### config.mk
export PLATFORM = asap7
export DESIGN_NAME = load_align
export DESIGN_NICKNAME = d
export VERILOG_FILES = /design/src/rtl/load_align.sv
export SDC_FILE = /design/constraint.sdc
export NUM_CORES = 1
export LEC_CHECK = 0
export ABC_AREA = 1
export BUFFER_PORTS_ARGS = -buffer_cell BUFx2_ASAP7_75t_R
export CORE_MARGIN = 1
export CORE_UTILIZATION = 45
export CORNER = BC
export CTS_CLUSTER_DIAMETER = 40
export DETAILED_ROUTE_END_ITERATION = 10
export HOLD_SLACK_MARGIN = 12.0
export PLACE_DENSITY = 0.78
export SLEW_MARGIN = 40
export SYNTH_ARGS = -nofsm -noshare
export SYNTH_HDL_FRONTEND = slang
export SYNTH_SLANG_ARGS = --single-unit
### constraint.sdc
# times in ps, capacitances in fF
create_clock -name clk -period 340 [get_ports clk]
set_input_delay 34 -clock clk [delete_from_list [all_inputs] [get_ports clk]]
set_output_delay 34 -clock clk [all_outputs]
set_load 3 [all_outputs]
### src/rtl/load_align.sv
// load_align -- memory-stage load responder.
//
// Captures load requests from execute (stage A), aligns the memory word that
// returns one cycle later (stage B), merges the two halves of a misaligned
// word/double access, and emits one registered result per load instruction.
//
// Optional feature macro: LOAD_SEXT_EN
//   defined   -> req_signed=1 sign-extends byte (bit 7) and double (bit 15)
//                results.
//   undefined -> req_signed is ignored; every result is zero-extended.
//
// Ports:
//   clk, rst       clock; synchronous active-high reset (overrides enables)
//   clk_en, halt   state advances only when clk_en=1 and halt=0
//   req_valid      load request present this cycle
//   req_opcode     3-5 word, 6-8 double (16-bit), 9-11 byte, others word
//   req_off        addr[1:0] of the original (unsplit) access
//   req_split      first half of a misaligned access
//   req_second     second half of a misaligned access
//   req_signed     sign-extend request (LOAD_SEXT_EN only)
//   req_kill       cancels stage A, any held half, and any result on this edge
//   mem_rdata      memory word for the request captured on the previous edge
//   rsp_valid      result valid pulse (held while frozen)
//   rsp_data       aligned, extended result; retains value when not valid
//   rsp_err        protocol violation pulse (orphan second half / overwrite)
//
// Handshake: no back-pressure. A request is taken on every enabled edge where
// req_valid=1; the consumer samples rsp_valid/rsp_data/rsp_err only on enabled
// edges, so a pulse that spans frozen cycles still counts once.
module load_align (
    input  logic        clk,
    input  logic        rst,
    input  logic        clk_en,
    input  logic        halt,
    input  logic        req_valid,
    input  logic [4:0]  req_opcode,
    input  logic [1:0]  req_off,
    input  logic        req_split,
    input  logic        req_second,
    input  logic        req_signed,
    input  logic        req_kill,
    input  logic [31:0] mem_rdata,
    output logic        rsp_valid,
    output logic [31:0] rsp_data,
    output logic        rsp_err
);

    typedef enum logic [1:0] {
        SZ_WORD = 2'd0,
        SZ_HALF = 2'd1,
        SZ_BYTE = 2'd2
    } size_t;

    typedef enum logic {
        IDLE = 1'b0,
        HELD = 1'b1
    } state_t;

    // Stage A: captured request fields
    logic       a_valid;
    size_t      a_size;
    logic [1:0] a_off;
    logic       a_split;
    logic       a_second;
    logic       a_signed;

    // Split-merge state
    state_t      state;
    logic [31:0] hold;

    logic        en;
    size_t       req_size;
    logic [31:0] low_part;
    logic [31:0] merged;
    logic [5:0]  hi_shift;

    assign en = clk_en & ~halt;

    always_comb begin
        req_size = SZ_WORD;
        case (req_opcode)
            5'd6, 5'd7, 5'd8:  req_size = SZ_HALF;
            5'd9, 5'd10, 5'd11: req_size = SZ_BYTE;
            default:           req_size = SZ_WORD;
        endcase
    end

    // Lanes off..3 moved down to bytes 0..3-off. Serves both aligned loads
    // and the first half of a split (vacated upper bytes become zero).
    assign low_part = mem_rdata >> {a_off, 3'b000};

    // Second half: lanes 0..off-1 land at bytes 4-off..3. For a double with
    // off=3 this puts lane 0 at byte 1; masking to 16 bits happens in extend.
    assign hi_shift = {3'd4 - {1'b0, a_off}, 3'b000};
    assign merged   = hold | (mem_rdata << hi_shift);

`ifdef LOAD_SEXT_EN
    logic use_sext;
    assign use_sext = a_signed;
`else
    logic use_sext;
    logic sext_unused;
    assign use_sext    = 1'b0;
    assign sext_unused = a_signed;
`endif

    function automatic logic [31:0] extend(input logic [31:0] d,
                                           input size_t sz,
                                           input logic sx);
        logic [31:0] r;
        case (sz)
            SZ_BYTE: r = {{24{sx & d[7]}}, d[7:0]};
            SZ_HALF: r = {{16{sx & d[15]}}, d[15:0]};
            default: r = d;
        endcase
        return r;
    endfunction

    always_ff @(posedge clk) begin
        if (rst) begin
            a_valid   <= 1'b0;
            a_size    <= SZ_WORD;
            a_off     <= 2'd0;
            a_split   <= 1'b0;
            a_second  <= 1'b0;
            a_signed  <= 1'b0;
            state     <= IDLE;
            hold      <= 32'd0;
            rsp_valid <= 1'b0;
            rsp_data  <= 32'd0;
            rsp_err   <= 1'b0;
        end else if (en) begin
            // Stage A capture; a kill drops the request being presented.
            a_valid  <= req_valid & ~req_kill;
            a_size   <= req_size;
            a_off    <= req_off;
            a_split  <= req_split;
            a_second <= req_second;
            a_signed <= req_signed;

            rsp_valid <= 1'b0;
            rsp_err   <= 1'b0;

            // Stage B: a kill on this edge suppresses whatever stage A holds.
            if (a_valid && !req_kill) begin
                if (a_second) begin
                    if (state == HELD) begin
                        rsp_valid <= 1'b1;
                        rsp_data  <= extend(merged, a_size, use_sext);
                        state     <= IDLE;
                    end else begin
                        rsp_err <= 1'b1;   // orphan second half
                    end
                end else if (a_split) begin
                    hold  <= low_part;
                    state <= HELD;
                    if (state == HELD)
                        rsp_err <= 1'b1;   // earlier first half overwritten
                end else begin
                    rsp_valid <= 1'b1;
                    rsp_data  <= extend(low_part, a_size, use_sext);
                end
            end

            if (req_kill)
                state <= IDLE;
        end
    end

endmodule

### asap7_excerpts/config.mk
# Excerpt of asap7/config.mk
# The design's config.mk overrides what is set with ?=.
export DONT_USE_CELLS          = *x1p*_ASAP7* *xp*_ASAP7*
export DONT_USE_CELLS          += SDF* ICG*
export PLACE_DENSITY ?= 0.60
export MIN_ROUTING_LAYER       ?= M2
export MIN_CLK_ROUTING_LAYER   ?= M4
export MAX_ROUTING_LAYER       ?= M7
### asap7_excerpts/tech.lef
# Excerpt of asap7/lef/asap7_tech_1x_201209.lef
LAYER M2
  TYPE ROUTING ;
  DIRECTION HORIZONTAL ;
  WIDTH 0.018 ;
  PITCH 0.045 0.036 ;
END M2
LAYER M3
  TYPE ROUTING ;
  DIRECTION VERTICAL ;
  PITCH 0.036 ;
  WIDTH 0.018 ;
END M3
LAYER M4
  TYPE ROUTING ;
  DIRECTION HORIZONTAL ;
  PITCH 0.048 ;
  WIDTH 0.024 ;
END M4
LAYER M5
  TYPE ROUTING ;
  DIRECTION VERTICAL ;
  PITCH 0.048 ;
  WIDTH 0.024 ;
END M5
LAYER M6
  TYPE ROUTING ;
  DIRECTION HORIZONTAL ;
  PITCH 0.064 ;
  WIDTH 0.032 ;
END M6
LAYER M7
  TYPE ROUTING ;
  DIRECTION VERTICAL ;
  PITCH 0.064 ;
  WIDTH 0.032 ;
  TYPE ROUTING ;
  DIRECTION VERTICAL ;
END M7
# Excerpt of asap7/lef/asap7sc7p5t_28_R_1x_220121a.lef
SITE asap7sc7p5t
  CLASS CORE ;
  SIZE 0.054 BY 0.270 ;
END asap7sc7p5t
### asap7_excerpts/setRC.tcl
# Excerpt of asap7/setRC.tcl
# kohm/um and fF/um, for estimates until the routed wires are extracted.
set_layer_rc -layer M2 -resistance 4.62311E-02 -capacitance 1.84542E-01
set_layer_rc -layer M3 -resistance 3.63251E-02 -capacitance 1.53955E-01
set_layer_rc -layer M4 -resistance 2.03083E-02 -capacitance 1.89434E-01
set_layer_rc -layer M5 -resistance 1.93005E-02 -capacitance 1.71593E-01
set_layer_rc -layer M6 -resistance 1.18619E-02 -capacitance 1.76146E-01
set_layer_rc -layer M7 -resistance 1.25311E-02 -capacitance 1.47030E-01
set_wire_rc -signal -resistance 3.23151E-02 -capacitance 1.73323E-01
set_wire_rc -clock -resistance 5.13971E-02 -capacitance 1.44549E-01
### asap7_excerpts/cells.lib
/* Parts of the Liberty data used for synthesis and timing (excerpt, values as in the source). It
   holds, for a selection of cell families, the type with the most total area after synthesis (run
   1). It also covers part of the worst setup path after synthesis (run 1). Some of that path's arcs
   have their delay table, with only the index points near the path's slews and loads. Where several
   tables fit an arc's edges, the slowest sets its delay; tables that set no delay on this path are
   left out. Further tables are examples, with their first few index points only. All files have the
   units and conditions of the first. Everything else is left out. */
/* asap7/lib/NLDM/asap7sc7p5t_AO_RVT_FF_nldm_211120.lib.gz */
library (asap7sc7p5t_AO_RVT_FF_nldm_211120) {
  delay_model : table_lookup;
  capacitive_load_unit (1,ff);
  leakage_power_unit : "1pW";
  time_unit : "1ps";
  voltage_unit : "1V";
  input_threshold_pct_fall : 50;
  input_threshold_pct_rise : 50;
  nom_temperature : 0;
  nom_voltage : 0.77;
  output_threshold_pct_fall : 50;
  output_threshold_pct_rise : 50;
  slew_lower_threshold_pct_fall : 10;
  slew_lower_threshold_pct_rise : 10;
  slew_upper_threshold_pct_fall : 90;
  slew_upper_threshold_pct_rise : 90;
  operating_conditions (PVT_0P77V_0C) {
    process : 1;
    temperature : 0;
    voltage : 0.77;
  }
  lu_table_template (delay_template_7x7_x1) {
    variable_1 : input_net_transition;
    variable_2 : total_output_net_capacitance;
  }
  cell (AOI21x1_ASAP7_75t_R) {
    area : 0.11664;
    leakage_power () {
      value : 80.7926;
    }
    pin (Y) {
      direction : output;
      function : "(!A1 * !B) + (!A2 * !B)";
      max_capacitance : 23.04;
      timing () {
        related_pin : "B";
        timing_sense : negative_unate;
        timing_type : combinational;
        when : "(A1 * !A2)";
        cell_rise (delay_template_7x7_x1) {
          index_1 ("5, 10, 20");
          index_2 ("0.36, 0.72");
          values ( \
            "6.58224, 7.57425", \
            "8.05003, 9.04459", \
            "10.1169, 11.4443" \
          );
        }
      }
    }
    pin (A1) {
      direction : input;
      capacitance : 1.23979;
      rise_capacitance : 1.22328;
      fall_capacitance : 1.23979;
    }
    pin (A2) {
      direction : input;
      capacitance : 1.08977;
      rise_capacitance : 1.08884;
      fall_capacitance : 1.08977;
    }
    pin (B) {
      direction : input;
      capacitance : 1.24162;
      rise_capacitance : 1.24162;
      fall_capacitance : 1.23913;
    }
  }
}
/* asap7/lib/NLDM/asap7sc7p5t_INVBUF_RVT_FF_nldm_220122.lib.gz */
library (asap7sc7p5t_INVBUF_RVT_FF_nldm_211120) {
  lu_table_template (delay_template_7x7_x1) {
    variable_1 : input_net_transition;
    variable_2 : total_output_net_capacitance;
  }
  cell (BUFx3_ASAP7_75t_R) {
    area : 0.08748;
    pin (Y) {
      direction : output;
      function : "A";
      max_capacitance : 92.16;
      timing () {
        related_pin : "A";
        timing_sense : positive_unate;
        timing_type : combinational;
        cell_fall (delay_template_7x7_x1) {
          index_1 ("5, 10, 20");
          index_2 ("5.76, 11.52");
          values ( \
            "16.5021, 21.2998", \
            "18.1104, 22.91", \
            "21.196, 26.0084" \
          );
        }
      }
    }
    pin (A) {
      direction : input;
      capacitance : 0.693513;
      rise_capacitance : 0.693366;
      fall_capacitance : 0.693513;
    }
  }
  cell (INVx3_ASAP7_75t_R) {
    area : 0.0729;
    pin (Y) {
      direction : output;
      function : "!A";
      max_capacitance : 92.16;
      timing () {
        related_pin : "A";
        timing_sense : negative_unate;
        timing_type : combinational;
        cell_rise (delay_template_7x7_x1) {
          index_1 ("10, 20");
          index_2 ("2.88, 5.76, 11.52, 23.04");
          values ( \
            "7.24391, 9.95335, 15.153, 25.1597", \
            "9.47072, 13.0249, 18.538, 28.7518" \
          );
        }
      }
    }
    pin (A) {
      direction : input;
      capacitance : 1.95945;
      rise_capacitance : 1.95867;
      fall_capacitance : 1.95945;
    }
  }
}
/* asap7/lib/NLDM/asap7sc7p5t_SIMPLE_RVT_FF_nldm_211120.lib.gz */
library (asap7sc7p5t_SIMPLE_RVT_FF_nldm_250407) {
  lu_table_template (delay_template_7x7) {
    variable_1 : input_net_transition;
    variable_2 : total_output_net_capacitance;
  }
  cell (NAND2x1_ASAP7_75t_R) {
    area : 0.08748;
    cell_leakage_power : 73.0228;
    leakage_power () {
      value : 73.0228;
    }
    pin (Y) {
      direction : output;
      function : "(!A) + (!B)";
      max_capacitance : 46.08;
    }
    pin (A) {
      direction : input;
      capacitance : 1.07898;
      rise_capacitance : 1.07898;
      fall_capacitance : 1.04531;
    }
    pin (B) {
      direction : input;
      capacitance : 1.08055;
      rise_capacitance : 1.07894;
      fall_capacitance : 1.08055;
    }
  }
  cell (NAND2x2_ASAP7_75t_R) {
    area : 0.1458;
    pin (Y) {
      direction : output;
      function : "(!A) + (!B)";
      max_capacitance : 92.16;
      timing () {
        related_pin : "A";
        timing_sense : negative_unate;
        timing_type : combinational;
        cell_rise (delay_template_7x7) {
          index_1 ("20, 40, 80");
          index_2 ("2.88, 5.76");
          values ( \
            "14.6549, 18.7669", \
            "19.5022, 24.8643", \
            "26.5498, 33.5988" \
          );
        }
      }
    }
    pin (A) {
      direction : input;
      capacitance : 2.09909;
      rise_capacitance : 2.09909;
      fall_capacitance : 2.03619;
    }
    pin (B) {
      direction : input;
      capacitance : 2.22176;
      rise_capacitance : 2.21795;
      fall_capacitance : 2.22176;
    }
  }
  cell (NOR2x1_ASAP7_75t_R) {
    area : 0.08748;
    pin (Y) {
      direction : output;
      function : "(!A * !B)";
      max_capacitance : 46.08;
      timing () {
        related_pin : "B";
        timing_sense : negative_unate;
        timing_type : combinational;
        cell_fall (delay_template_7x7) {
          index_1 ("5, 10, 20");
          index_2 ("5.76, 11.52, 23.04");
          values ( \
            "17.8188, 31.1867, 57.8425", \
            "19.3799, 32.7821, 59.4597", \
            "22.5113, 35.9617, 62.696" \
          );
        }
      }
    }
    pin (A) {
      direction : input;
      capacitance : 1.08944;
      rise_capacitance : 1.05275;
      fall_capacitance : 1.08944;
    }
    pin (B) {
      direction : input;
      capacitance : 1.10419;
      rise_capacitance : 1.10419;
      fall_capacitance : 1.10223;
    }
  }
}
/* asap7/lib/NLDM/asap7sc7p5t_SEQ_RVT_FF_nldm_220123.lib */
library (asap7sc7p5t_SEQ_RVT_FF_nldm_220123) {
  power_lut_template (passive_power_template_7x1) {
    variable_1 : input_transition_time;
  }
  cell (DFFHQNx1_ASAP7_75t_R) {
    area : 0.2916;
    leakage_power () {
      value : 150.698;
    }
    pin (QN) {
      direction : output;
      function : "IQN";
      max_capacitance : 46.08;
    }
    pin (CLK) {
      direction : input;
      capacitance : 0.52201;
      rise_capacitance : 0.517449;
      fall_capacitance : 0.52201;
      internal_power () {
        when : "(!D * !QN)";
        fall_power (passive_power_template_7x1) {
          index_1 ("5, 10");
          values ( \
            "0.729938, 0.724046" \
          );
        }
      }
    }
    pin (D) {
      direction : input;
      capacitance : 0.62135;
      rise_capacitance : 0.62135;
      fall_capacitance : 0.619256;
    }
    ff (IQN,IQNN) {
      clocked_on : "CLK";
      next_state : "!D";
    }
  }
}
The excerpt's cells in the synthesized netlist (run 1) --
Instances and area:
- DFFHQNx1 | count 74, total area 21.578 µm²
- NAND2x1 | count 111, total area 9.710 µm²
- AOI21x1 | count 66, total area 7.698 µm²
- NOR2x1 | count 14, total area 1.225 µm²
- NAND2x2 | count 3, total area 0.437 µm²
- BUFx3 | count 3, total area 0.262 µm²
- INVx3 | count 1, total area 0.073 µm²
- types not in the excerpt (22) | count 343, total area 30.895 µm²
- total | count 615, total area 71.879 µm²

Cell delays on the worst setup path before layout (run 1) --
Ideal clock, no wire load.
Launch: path type register -> register, clock arrival at the launching flip-flop 0.0 ps
Arcs:
- DFFHQNx1 | pins CLK->QN, edge in and out rise->fall, input transition 0.0 ps, output load 1.09 fF, arc delay 32.5 ps
- BUFx4f | pins A->Y, edge in and out fall->fall, input transition 15.2 ps, output load 7.57 fF, arc delay 19.4 ps
- INVx3 | pins A->Y, edge in and out fall->rise, input transition 12.9 ps, output load 8.15 fF, arc delay 13.0 ps
- NOR2x1 | pins B->Y, edge in and out rise->fall, input transition 19.0 ps, output load 7.11 fF, arc delay 25.3 ps
- NAND2x2 | pins A->Y, edge in and out fall->rise, input transition 42.4 ps, output load 4.30 fF, arc delay 22.6 ps
- INVx2 | pins A->Y, edge in and out rise->fall, input transition 25.7 ps, output load 4.53 fF, arc delay 13.4 ps
- BUFx3 | pins A->Y, edge in and out fall->fall, input transition 16.6 ps, output load 8.13 fF, arc delay 22.1 ps
- AO21x1 | pins A1->Y, edge in and out fall->fall, input transition 16.7 ps, output load 1.24 fF, arc delay 19.3 ps
- AOI21x1 | pins B->Y, edge in and out fall->rise, input transition 9.9 ps, output load 0.62 fF, arc delay 8.8 ps
End of the path: arrival time 176.4 ps, required time 325.1 ps, path slack 148.7 ps

==> results.sh, run 1 <==
export IMPL_status="completed"
export IMPL_io_buffer_count=80
export IMPL_combPwrFrac_pct=22.9
export IMPL_crit_fanout=25
export IMPL_diodes=0
export IMPL_wl_m2_um=575
export IMPL_fmax_mhz=4070
export IMPL_synth_area_sq_um=71.9
export IMPL_antenna_left=0
export IMPL_setup_tns_ps=0
export IMPL_period_needed_ps=246
export IMPL_die_h_um=14.6
export IMPL_syn_nets=663
export IMPL_clock_skew_final_ps=3.17
export IMPL_crit_start="a_second"
export IMPL_dieArea_sq_um=214
export IMPL_avgRoutedWirePerCell_um=1.94
export IMPL_final_cell_mix="111 x NAND2x1, 95 x BUFx2, 73 x DFFHQNx1, 66 x INVx1, 66 x AOI21x1"
export IMPL_numCtsBuffers=9
export IMPL_grt_start_max_net_pins=49
export IMPL_hpwlAfterDp_um=1100
export IMPL_r2r_start="a_second"
export IMPL_seq_area_frac_synth_pct=30.0
export IMPL_clockPowerShare_pct=29.7
export IMPL_insertion_delay_ps=48
export IMPL_worstSetupEndpointType="flop"
export IMPL_hold_viol=0
export IMPL_cts_resized=0
export IMPL_power_density_mw_per_mm2=8740
export IMPL_setup_viol=0
export IMPL_p_int_mw=0.482
export IMPL_synth_xor_area_share_pct=0.223
export IMPL_die_w_um=14.6
export IMPL_core_sq_um=156
export IMPL_drv_slew=0
export IMPL_cts_max_level=3
export IMPL_globalplace_congestion=0.553
export IMPL_postSynthRegisterBits=74
export IMPL_clkSlewWorstSetupHoldPaths_ps=18
export IMPL_path_class="reg -> reg"
export IMPL_num_vias=5254
export IMPL_crit_arrival_ps=281
export IMPL_grt_total_usage_pct=8.86
export IMPL_vdd_drop_max_uv=2420
export IMPL_holdCritStartpoint="mem_rdata[28]"
export IMPL_syn_instance_count=615
export IMPL_ios=82
export IMPL_drcViolationCount=0
export IMPL_synthAdderAreaFrac_pct=0
export IMPL_cts_root_buf="BUFx4"
export IMPL_syn_mean_instance_area_sq_um=0.117
export IMPL_start_util_pct=46.0
export IMPL_wl_m4_um=154
export IMPL_cts_tree="done"
export IMPL_synth_comb_area_leader="compound AO/OA/AOI/OAI gates"
export IMPL_mostFrequentLayoutCell="NAND2x1"
export IMPL_place_area_sq_um=77.9
export IMPL_rsz0062_at_grt="false"
export IMPL_grt_pass1_wl_um=2400
export IMPL_crit_required_ps=375
export IMPL_m3_length_um=741
export IMPL_cts_max_path_buffers=2
export IMPL_drt_iter0_drc=85
export IMPL_finalWirelength_um=1520
export IMPL_power_switching_mw=0.220
export IMPL_synth_simple_area_share_pct=29.3
export IMPL_synth_warnings=1
export IMPL_sequentialPowerShare_pct=47.4
export IMPL_clock_sinks=74
export IMPL_synth_cell_types=29
export IMPL_vias_per_cell=6.72
export IMPL_syn2layout_area_growth_pct=11.7
export IMPL_worst_pin_slew_ps=162
export IMPL_p_leak_nw=52.0
export IMPL_slew_headroom_pct=49.5
export IMPL_min_path_type="in -> reg"
export IMPL_period_share_pct=72.3
export IMPL_synth_compound_area_share_pct=31.5
export IMPL_grt_ovfl_total=0
export IMPL_final_area_sq_um=80.3
export IMPL_cap_violations=0
export IMPL_r2r_slack_ps=94
export IMPL_sw_frac_of_total_pct=31.3
export IMPL_nets=733
export IMPL_first_pass_iters=4
export IMPL_cp_start_kind="flop"
export IMPL_grt_pass1_vias=4985
export IMPL_std_cell_rows=46
export IMPL_drive_above_1_share_pct=32.0
[what timing repair did]
action                    4_1_cts  5_1_grt
hold endpoints to repair       10        0
hold buffers                   12        0
setup buffers                   0        0
[cells by family (layout without fill, tap and decap cells)]
| logic type | after synthesis | count (layout) |
|---|---|---|
| AO/OA/AOI/OAI | 207 | 207 |
| AND/OR/NAND/NOR | 222 | 222 |
| flip-flops | 74 | 74 |
| buffers and inverters | 111 | 186 |
| XOR/XNOR | 1 | 1 |
[worst paths after layout]
kind	end	cells after the start
max	hold[20]	6
min	hold[28]	3
max reg2reg	hold[20]	6
min reg2reg	hold[19]	1
[power by group through the flow]
stage	logic (mW)	registers, mW	clock network [mW]
after floorplan	0.133	0.343	0
after global placement	0.156	0.345	0
after detailed placement	0.158	0.345	0
after CTS	0.160	0.333	0.210
after global routing	0.168	0.333	0.219
final	0.161	0.333	0.209
[state kept, by name, summed over array words and instances, names as in the netlist]
name / flops
hold: 32
rsp_data: 32
a_off: 2
a_size: 2
a_second: 1
a_split: 1
a_valid: 1
rsp_err: 1
rsp_valid: 1
state: 1
[worst max-delay path, cell delays in order (launching register included)]
cell      delay [ps]
DFFHQNx2          57
INVx3             28
NOR2x1            40
NAND2x2           21
INVx2             35
AO21x1            31
AOI21x1            9
[final cells by class]
class | instances | area [sq um]
clock buffers | 14 | 1.37
repair buffers | 100 | 7.46
well taps | 92 | 2.68
multi-input cells | 430 | 43.9
flip-flops and latches | 74 | 21.6
clock inverters | 2 | 0.146
fillers | 815 | 76.0
inverters | 70 | 3.13
[synth_stat cells]
master,number,area (sq um)
NAND2x1,111,9.71
DFFHQNx1,74,21.6
AOI21x1,66,7.70
INVx1,66,2.89
OAI21x1,49,5.72
AND2x2,47,4.11
OA21x2,43,4.39
AO21x1,37,3.24
BUFx2,33,2.41
AND3x1,18,1.57
NOR2x1,14,1.22
AOI22x1,8,1.17
NAND3x1,8,1.28
NOR3x1,8,1.28
OR3x1,8,0.700
OA211x2,4,0.467
BUFx3,3,0.262
INVx2,3,0.175
NAND2x2,3,0.437
BUFx4,2,0.204
BUFx4f,2,0.233
AND4x1,1,0.102
BUFx6f,1,0.146
INVx3,1,0.0729
NOR2x2,1,0.146
NOR3x2,1,0.292
OR4x1,1,0.102
OR5x1,1,0.117
XOR2x2,1,0.160
[per-layer routing]
layer | part of all wire [%] | global-route usage (%) | vias up
M5 | 3.1 | 2.81 | 0
M3 | 49 | 17.9 | 287
M1 | - | - | 2145
M2 | 38 | 19.9 | 2770
M6 | 0 | 0 | 0
M4 | 10 | 2.49 | 52
M7 | 0 | 0 | -
[metrics by stage]
| stage | hold slack (ps) | utilization (%) | total power, mW | instances | setup WS (ps) |
|---|---|---|---|---|---|
| floorplan | 34.0 | - | 0.475 | 615 | 149 |
| global placement | 34.7 | 49.9 | 0.501 | 754 | 97.3 |
| detailed placement | 35.2 | 49.9 | 0.503 | 754 | 96.8 |
| CTS | 12.8 | 51.4 | 0.703 | 782 | 100 |
| global route | 12.1 | 51.4 | 0.719 | 782 | 87.5 |
| finish | 13.9 | 51.4 | 0.702 | 782 | 94.2 |
Note: power is estimated with default switching activity, not from simulation.
==> run 2: changes to the inputs <==
clock period = 245 ps   (was 340 ps; I/O delays follow)
==> run 2 against run 1 <==
  * Clock skew down 0.36 ps
  * Sequential cell count unchanged
  * Critical endpoint is now rsp_data[25]
  * Clock power up 58%
  * Sequential power up 38%
  * Via count up 5.0%
  * Total power up 46%
==> results.sh, run 2 (synthesized netlist as in run 1, its figures left out) <==
export IMPL_final_core_util_pct=53.1
export IMPL_cts_setup_buffers=0
export IMPL_r2r_cells=7
export IMPL_crit_required_ps=293
export IMPL_p_leak_nw=54.1
export IMPL_num_vias=5518
export IMPL_crit_chain="BUFx3 > NOR2x1 > AOI21x1 > AOI21x1 > OAI21x1 > AOI21x1 > BUFx2"
export IMPL_syn2layout_area_growth_pct=15.4
export IMPL_worstSetupEndpointType="flop"
export IMPL_cap_violations=0
export IMPL_setup_tns_ps=0
export IMPL_wl_m2_um=570
export IMPL_crit_start="a_off[0]"
export IMPL_clock_skew_final_ps=2.81
export IMPL_drcViolationCount=0
export IMPL_slowest_stage="DFFHQNx1"
export IMPL_period_needed_ps=216
export IMPL_power_density_mw_per_mm2=12400
export IMPL_insertion_delay_ps=48
export IMPL_setup_viol=0
export IMPL_multi_input_area_sq_um=43.9
export IMPL_r2r_start="a_off[0]"
export IMPL_core_sq_um=156
export IMPL_grt_pass1_wl_um=2520
export IMPL_m3_length_um=770
export IMPL_slew_headroom_pct=55.6
export IMPL_grt_total_usage_pct=9.21
export IMPL_min_path_type="in -> reg"
export IMPL_fin_cells=812
export IMPL_path_class="reg -> reg"
export IMPL_clock_sinks=74
export IMPL_cts_max_path_buffers=2
export IMPL_fill_cells=808
export IMPL_grt_start_max_net_pins=49
export IMPL_regArea_sq_um=21.6
export IMPL_cp_common_cell="AOI21x1"
export IMPL_topRoutingLayerUsed="M5"
export IMPL_drt_iter0_drc=120
export IMPL_vias_per_cell=6.80
export IMPL_r2r_end="rsp_data[25]"
export IMPL_first_pass_iters=3
export IMPL_place_inst=764
export IMPL_nets=763
export IMPL_grt_ovfl_total=0
export IMPL_wl_m4_um=158
export IMPL_reg_top3="hold: 32 flops, rsp_data: 32 flops"
export IMPL_diodes=0
export IMPL_ios=82
export IMPL_mostFrequentLayoutCell="BUFx2"
export IMPL_hpwlAfterDp_um=1140
export IMPL_period_share_pct=88.3
export IMPL_fmax_mhz=4620
export IMPL_drive_above_1_share_pct=34.9
export IMPL_crit_arrival_ps=264
export IMPL_start_util_pct=46.0
export IMPL_cts_resized=0
export IMPL_cp_start_kind="flop"
export IMPL_dieArea_sq_um=214
export IMPL_worst_pin_slew_ps=142
export IMPL_final_cell_mix="114 x BUFx2, 111 x NAND2x1, 73 x DFFHQNx1, 66 x INVx1, 66 x AOI21x1"
export IMPL_numCtsBuffers=9
export IMPL_drv_slew=0
export IMPL_avgRoutedWirePerCell_um=1.93
export IMPL_rsz0062_at_grt="false"
export IMPL_antenna_left=0
export IMPL_globalplace_congestion=0.564
export IMPL_cts_tree="done"
export IMPL_r2r_slack_ps=29
export IMPL_status="completed"
export IMPL_io_buffer_count=80
export IMPL_std_cell_rows=46
export IMPL_cts_max_level=3
export IMPL_vdd_drop_max_uv=3010
export IMPL_hold_viol=0
export IMPL_crit_fanout=22
export IMPL_die_h_um=14.6
export IMPL_crit_path_max_incr_delay_ps=52
export IMPL_endpoint="rsp_data[25]"
export IMPL_grt_pass1_vias=5359
export IMPL_cts_root_buf="BUFx4"
export IMPL_finalWirelength_um=1560
export IMPL_die_w_um=14.6
export IMPL_clkSlewWorstSetupHoldPaths_ps=18
==> run 2: cell count changes in the layout (fill, tap and decap cells not counted), sizes merged <==
cell / change
INV: +1
BUF: +29
==> run 2: cell type report <==
cell class / instances / area share [%]
timing repair buffer: 130 / 11.9
clock buffer: 13 / 1.85
clock inverter: 3 / 0.299
multi-input combinational: 430 / 52.9
tap: 92 / 3.23
inverter: 70 / 3.78
sequential: 74 / 26.0
==> run 2: per-layer routing <==
metal,vias to the layer above,global-route usage [%]
M3,301,18.7
M7,-,0
M6,0,0
M4,67,3.13
M2,2945,19.8
M1,2205,-
M5,0,3.18
==> run 2: how the worst min path moves through the flow <==
stage                     cells past startpoint      endpoint           from
final                                         5      hold[22]  mem_rdata[22]
after global routing                          4      hold[27]  mem_rdata[27]
after CTS                                     5  rsp_data[27]  mem_rdata[19]
after detailed placement                      1      hold[19]       hold[19]
after global placement                        1      hold[19]       hold[19]
after floorplan                               1      hold[17]       hold[17]
==> run 2: through the flow <==
stage | power (mW) | worst slack [ps] | cell area (sq um) | hold WS [ps]
final | 1.03 | 28.7 | 83.0 | 13.2
after detailed placement | 0.703 | 34.6 | 78.8 | 35.1
after global placement | 0.700 | 36.8 | 78.8 | 34.7
after global routing | 1.06 | 22.5 | 83.0 | 12.1
after floorplan | 0.660 | 53.7 | 71.9 | 34.0
after CTS | 1.03 | 34.6 | 82.7 | 12.2
==> run 2: worst max-delay path: cells and delay by family, from the launching register on <==
family	cells	cell delay [ps]
buffers and inverters	2	55
AO/OA/AOI/OAI	4	52
AND/OR/NAND/NOR	1	49
flip-flops	1	52
==> run 2: repair_timing <==
action	CTS	global route
hold buffers	29	3
endpoints found under the setup margin	0	0
hold endpoints to repair	33	3
==> run 2: power breakdown <==
part	internal, mW	total [mW]	switching [mW]	leakage [nW]
Clock	0.160	0.330	0.170	1.41
Sequential	0.457	0.461	0.00415	12.2
Combinational	0.0938	0.236	0.142	40.5
==> run 3: changes to the inputs <==
PLACE_DENSITY = 0.65   (was 0.78)
==> run 3 against run 2 <==
  * Cell area rose by 0.62%
  * Global-route usage fell by 0.22 points
  * Sequential cell count did not move
  * Worst hold slack improved by 0.18 ps
  * Final cell count fell by 0.25%
  * Clock-buffer cell count rose by 2
  * Largest cell class unchanged
  * Highest routed layer unchanged
==> results.sh, run 3 (synthesized netlist as in run 1, its figures left out) <==
export IMPL_insertion_delay_ps=48
export IMPL_vdd_drop_max_uv=4590
export IMPL_worst_pin_slew_ps=144
export IMPL_rsz0062_at_grt="false"
export IMPL_crit_arrival_ps=258
export IMPL_drt_iter0_drc=97
export IMPL_path_delay_family="simple AND/OR/NAND/NOR gates"
export IMPL_std_cell_rows=46
export IMPL_cts_root_buf="BUFx4"
export IMPL_nets=761
export IMPL_clock_skew_final_ps=3.33
export IMPL_crit_required_ps=285
export IMPL_start_util_pct=46.0
export IMPL_grt_pass1_wl_um=2430
export IMPL_cts_resized=0
export IMPL_path_class="reg -> reg"
export IMPL_wl_m4_um=126
export IMPL_cts_max_level=3
export IMPL_final_area_sq_um=83.5
export IMPL_setup_viol=0
export IMPL_p_leak_nw=54.8
export IMPL_numCtsBuffers=9
export IMPL_final_cell_mix="113 x BUFx2, 111 x NAND2x1, 73 x DFFHQNx1, 66 x INVx1, 66 x AOI21x1"
export IMPL_num_vias=5288
export IMPL_slew_headroom_pct=54.8
export IMPL_hpwlAfterDp_um=1110
export IMPL_hold_viol=0
export IMPL_regArea_sq_um=21.6
export IMPL_period_needed_ps=217
export IMPL_place_area_sq_um=78.7
export IMPL_fmax_mhz=4600
export IMPL_fill_cells=897
export IMPL_slowest_stage="DFFHQNx2"
export IMPL_dieArea_sq_um=214
export IMPL_grt_pass1_vias=5202
export IMPL_drcViolationCount=0
export IMPL_clock_sinks=74
export IMPL_worstSetupEndpointType="flop"
export IMPL_antenna_left=0
export IMPL_grt_ovfl_total=0
export IMPL_grt_total_usage_pct=8.98
export IMPL_drive_above_1_share_pct=34.7
export IMPL_crit_fanout=32
export IMPL_reg_top3="hold: 32 flops, rsp_data: 32 flops"
export IMPL_power_density_mw_per_mm2=13300
export IMPL_wl_m2_um=632
export IMPL_diodes=0
export IMPL_m3_length_um=708
export IMPL_topRoutingLayerUsed="M5"
export IMPL_clkSlewWorstSetupHoldPaths_ps=19
export IMPL_cts_max_path_buffers=2
export IMPL_mostFrequentLayoutCell="BUFx2"
export IMPL_avgRoutedWirePerCell_um=1.88
export IMPL_globalplace_congestion=0.575
export IMPL_period_share_pct=88.8
export IMPL_finalWirelength_um=1530
export IMPL_multi_input_area_sq_um=43.9
export IMPL_whs_ps=13.4
export IMPL_cts_tree="done"
export IMPL_io_buffer_count=80
export IMPL_setup_tns_ps=0
export IMPL_cts_setup_buffers=0
export IMPL_min_path_type="in -> reg"
export IMPL_first_pass_iters=4
export IMPL_cap_violations=0
export IMPL_die_h_um=14.6
export IMPL_crit_path_max_incr_delay_ps=58
export IMPL_drv_slew=0
export IMPL_worst_path_buf_inv=2
export IMPL_vias_per_cell=6.53
export IMPL_core_sq_um=156
export IMPL_syn2layout_area_growth_pct=16.1
export IMPL_ios=82
export IMPL_crit_chain="INVx3 > NOR2x1 > NAND2x2 > BUFx3 > AO21x1 > AND3x1"
export IMPL_cp_start_kind="flop"
export IMPL_status="completed"
export IMPL_grt_start_max_net_pins=49
export IMPL_die_w_um=14.6
run 3: per-layer routing:
metal | GRT usage (%) | vias to the layer above
M7 | 0 | -
M6 | 0 | 0
M5 | 3.49 | 0
M4 | 2.44 | 52
M3 | 17.1 | 234
M2 | 20.9 | 2801
M1 | - | 2201
run 3: worst register-to-register path, stage by stage (launching register included):
cell and delay [ps]:
DFFHQNx2 58, INVx3 11, NOR2x1 29, NAND2x2 25
BUFx3 42, AO21x1 28, AND3x1 17
run 3: per-stage QoR:
step | setup slack [ps] | total power, mW | utilization [%] | std cells
finish | 27.6 | 1.11 | 53.4 | 810
global route | 20.8 | 1.14 | 53.4 | 810
global placement | 31.9 | 0.701 | 50.4 | 761
detailed placement | 29.6 | 0.702 | 50.4 | 761
floorplan | 53.7 | 0.660 | - | 615
CTS | 32.0 | 1.12 | 53.3 | 808
run 3: path summary, 6_finish.rpt:
path                               startpoint      endpoint  slack, ps  cells after the start
worst max register to register       a_second      hold[28]         28                      6
worst min register to register       hold[19]      hold[19]         35                      1
worst min-delay path            mem_rdata[21]  rsp_data[29]         13                      5
worst max-delay path                 a_second      hold[28]         28                      6
run 3: final cells by class:
class | count | share of cell area (%)
multi-input cells | 430 | 52.6
flip-flops and latches | 74 | 25.9
clock buffers | 15 | 2.74
inverters | 70 | 3.76
clock inverters | 1 | 0.0873
well taps | 92 | 3.21
repair buffers | 128 | 11.7
run 3: what timing repair did:
item,in CTS,in global routing
setup endpoints to repair,0,0
hold endpoints to repair,25,2
hold buffers,31,2
run 3: where the power goes:
group          switching [mW]  internal (mW)
Clock                   0.171          0.245
Sequential            0.00385          0.457
Combinational           0.142         0.0930
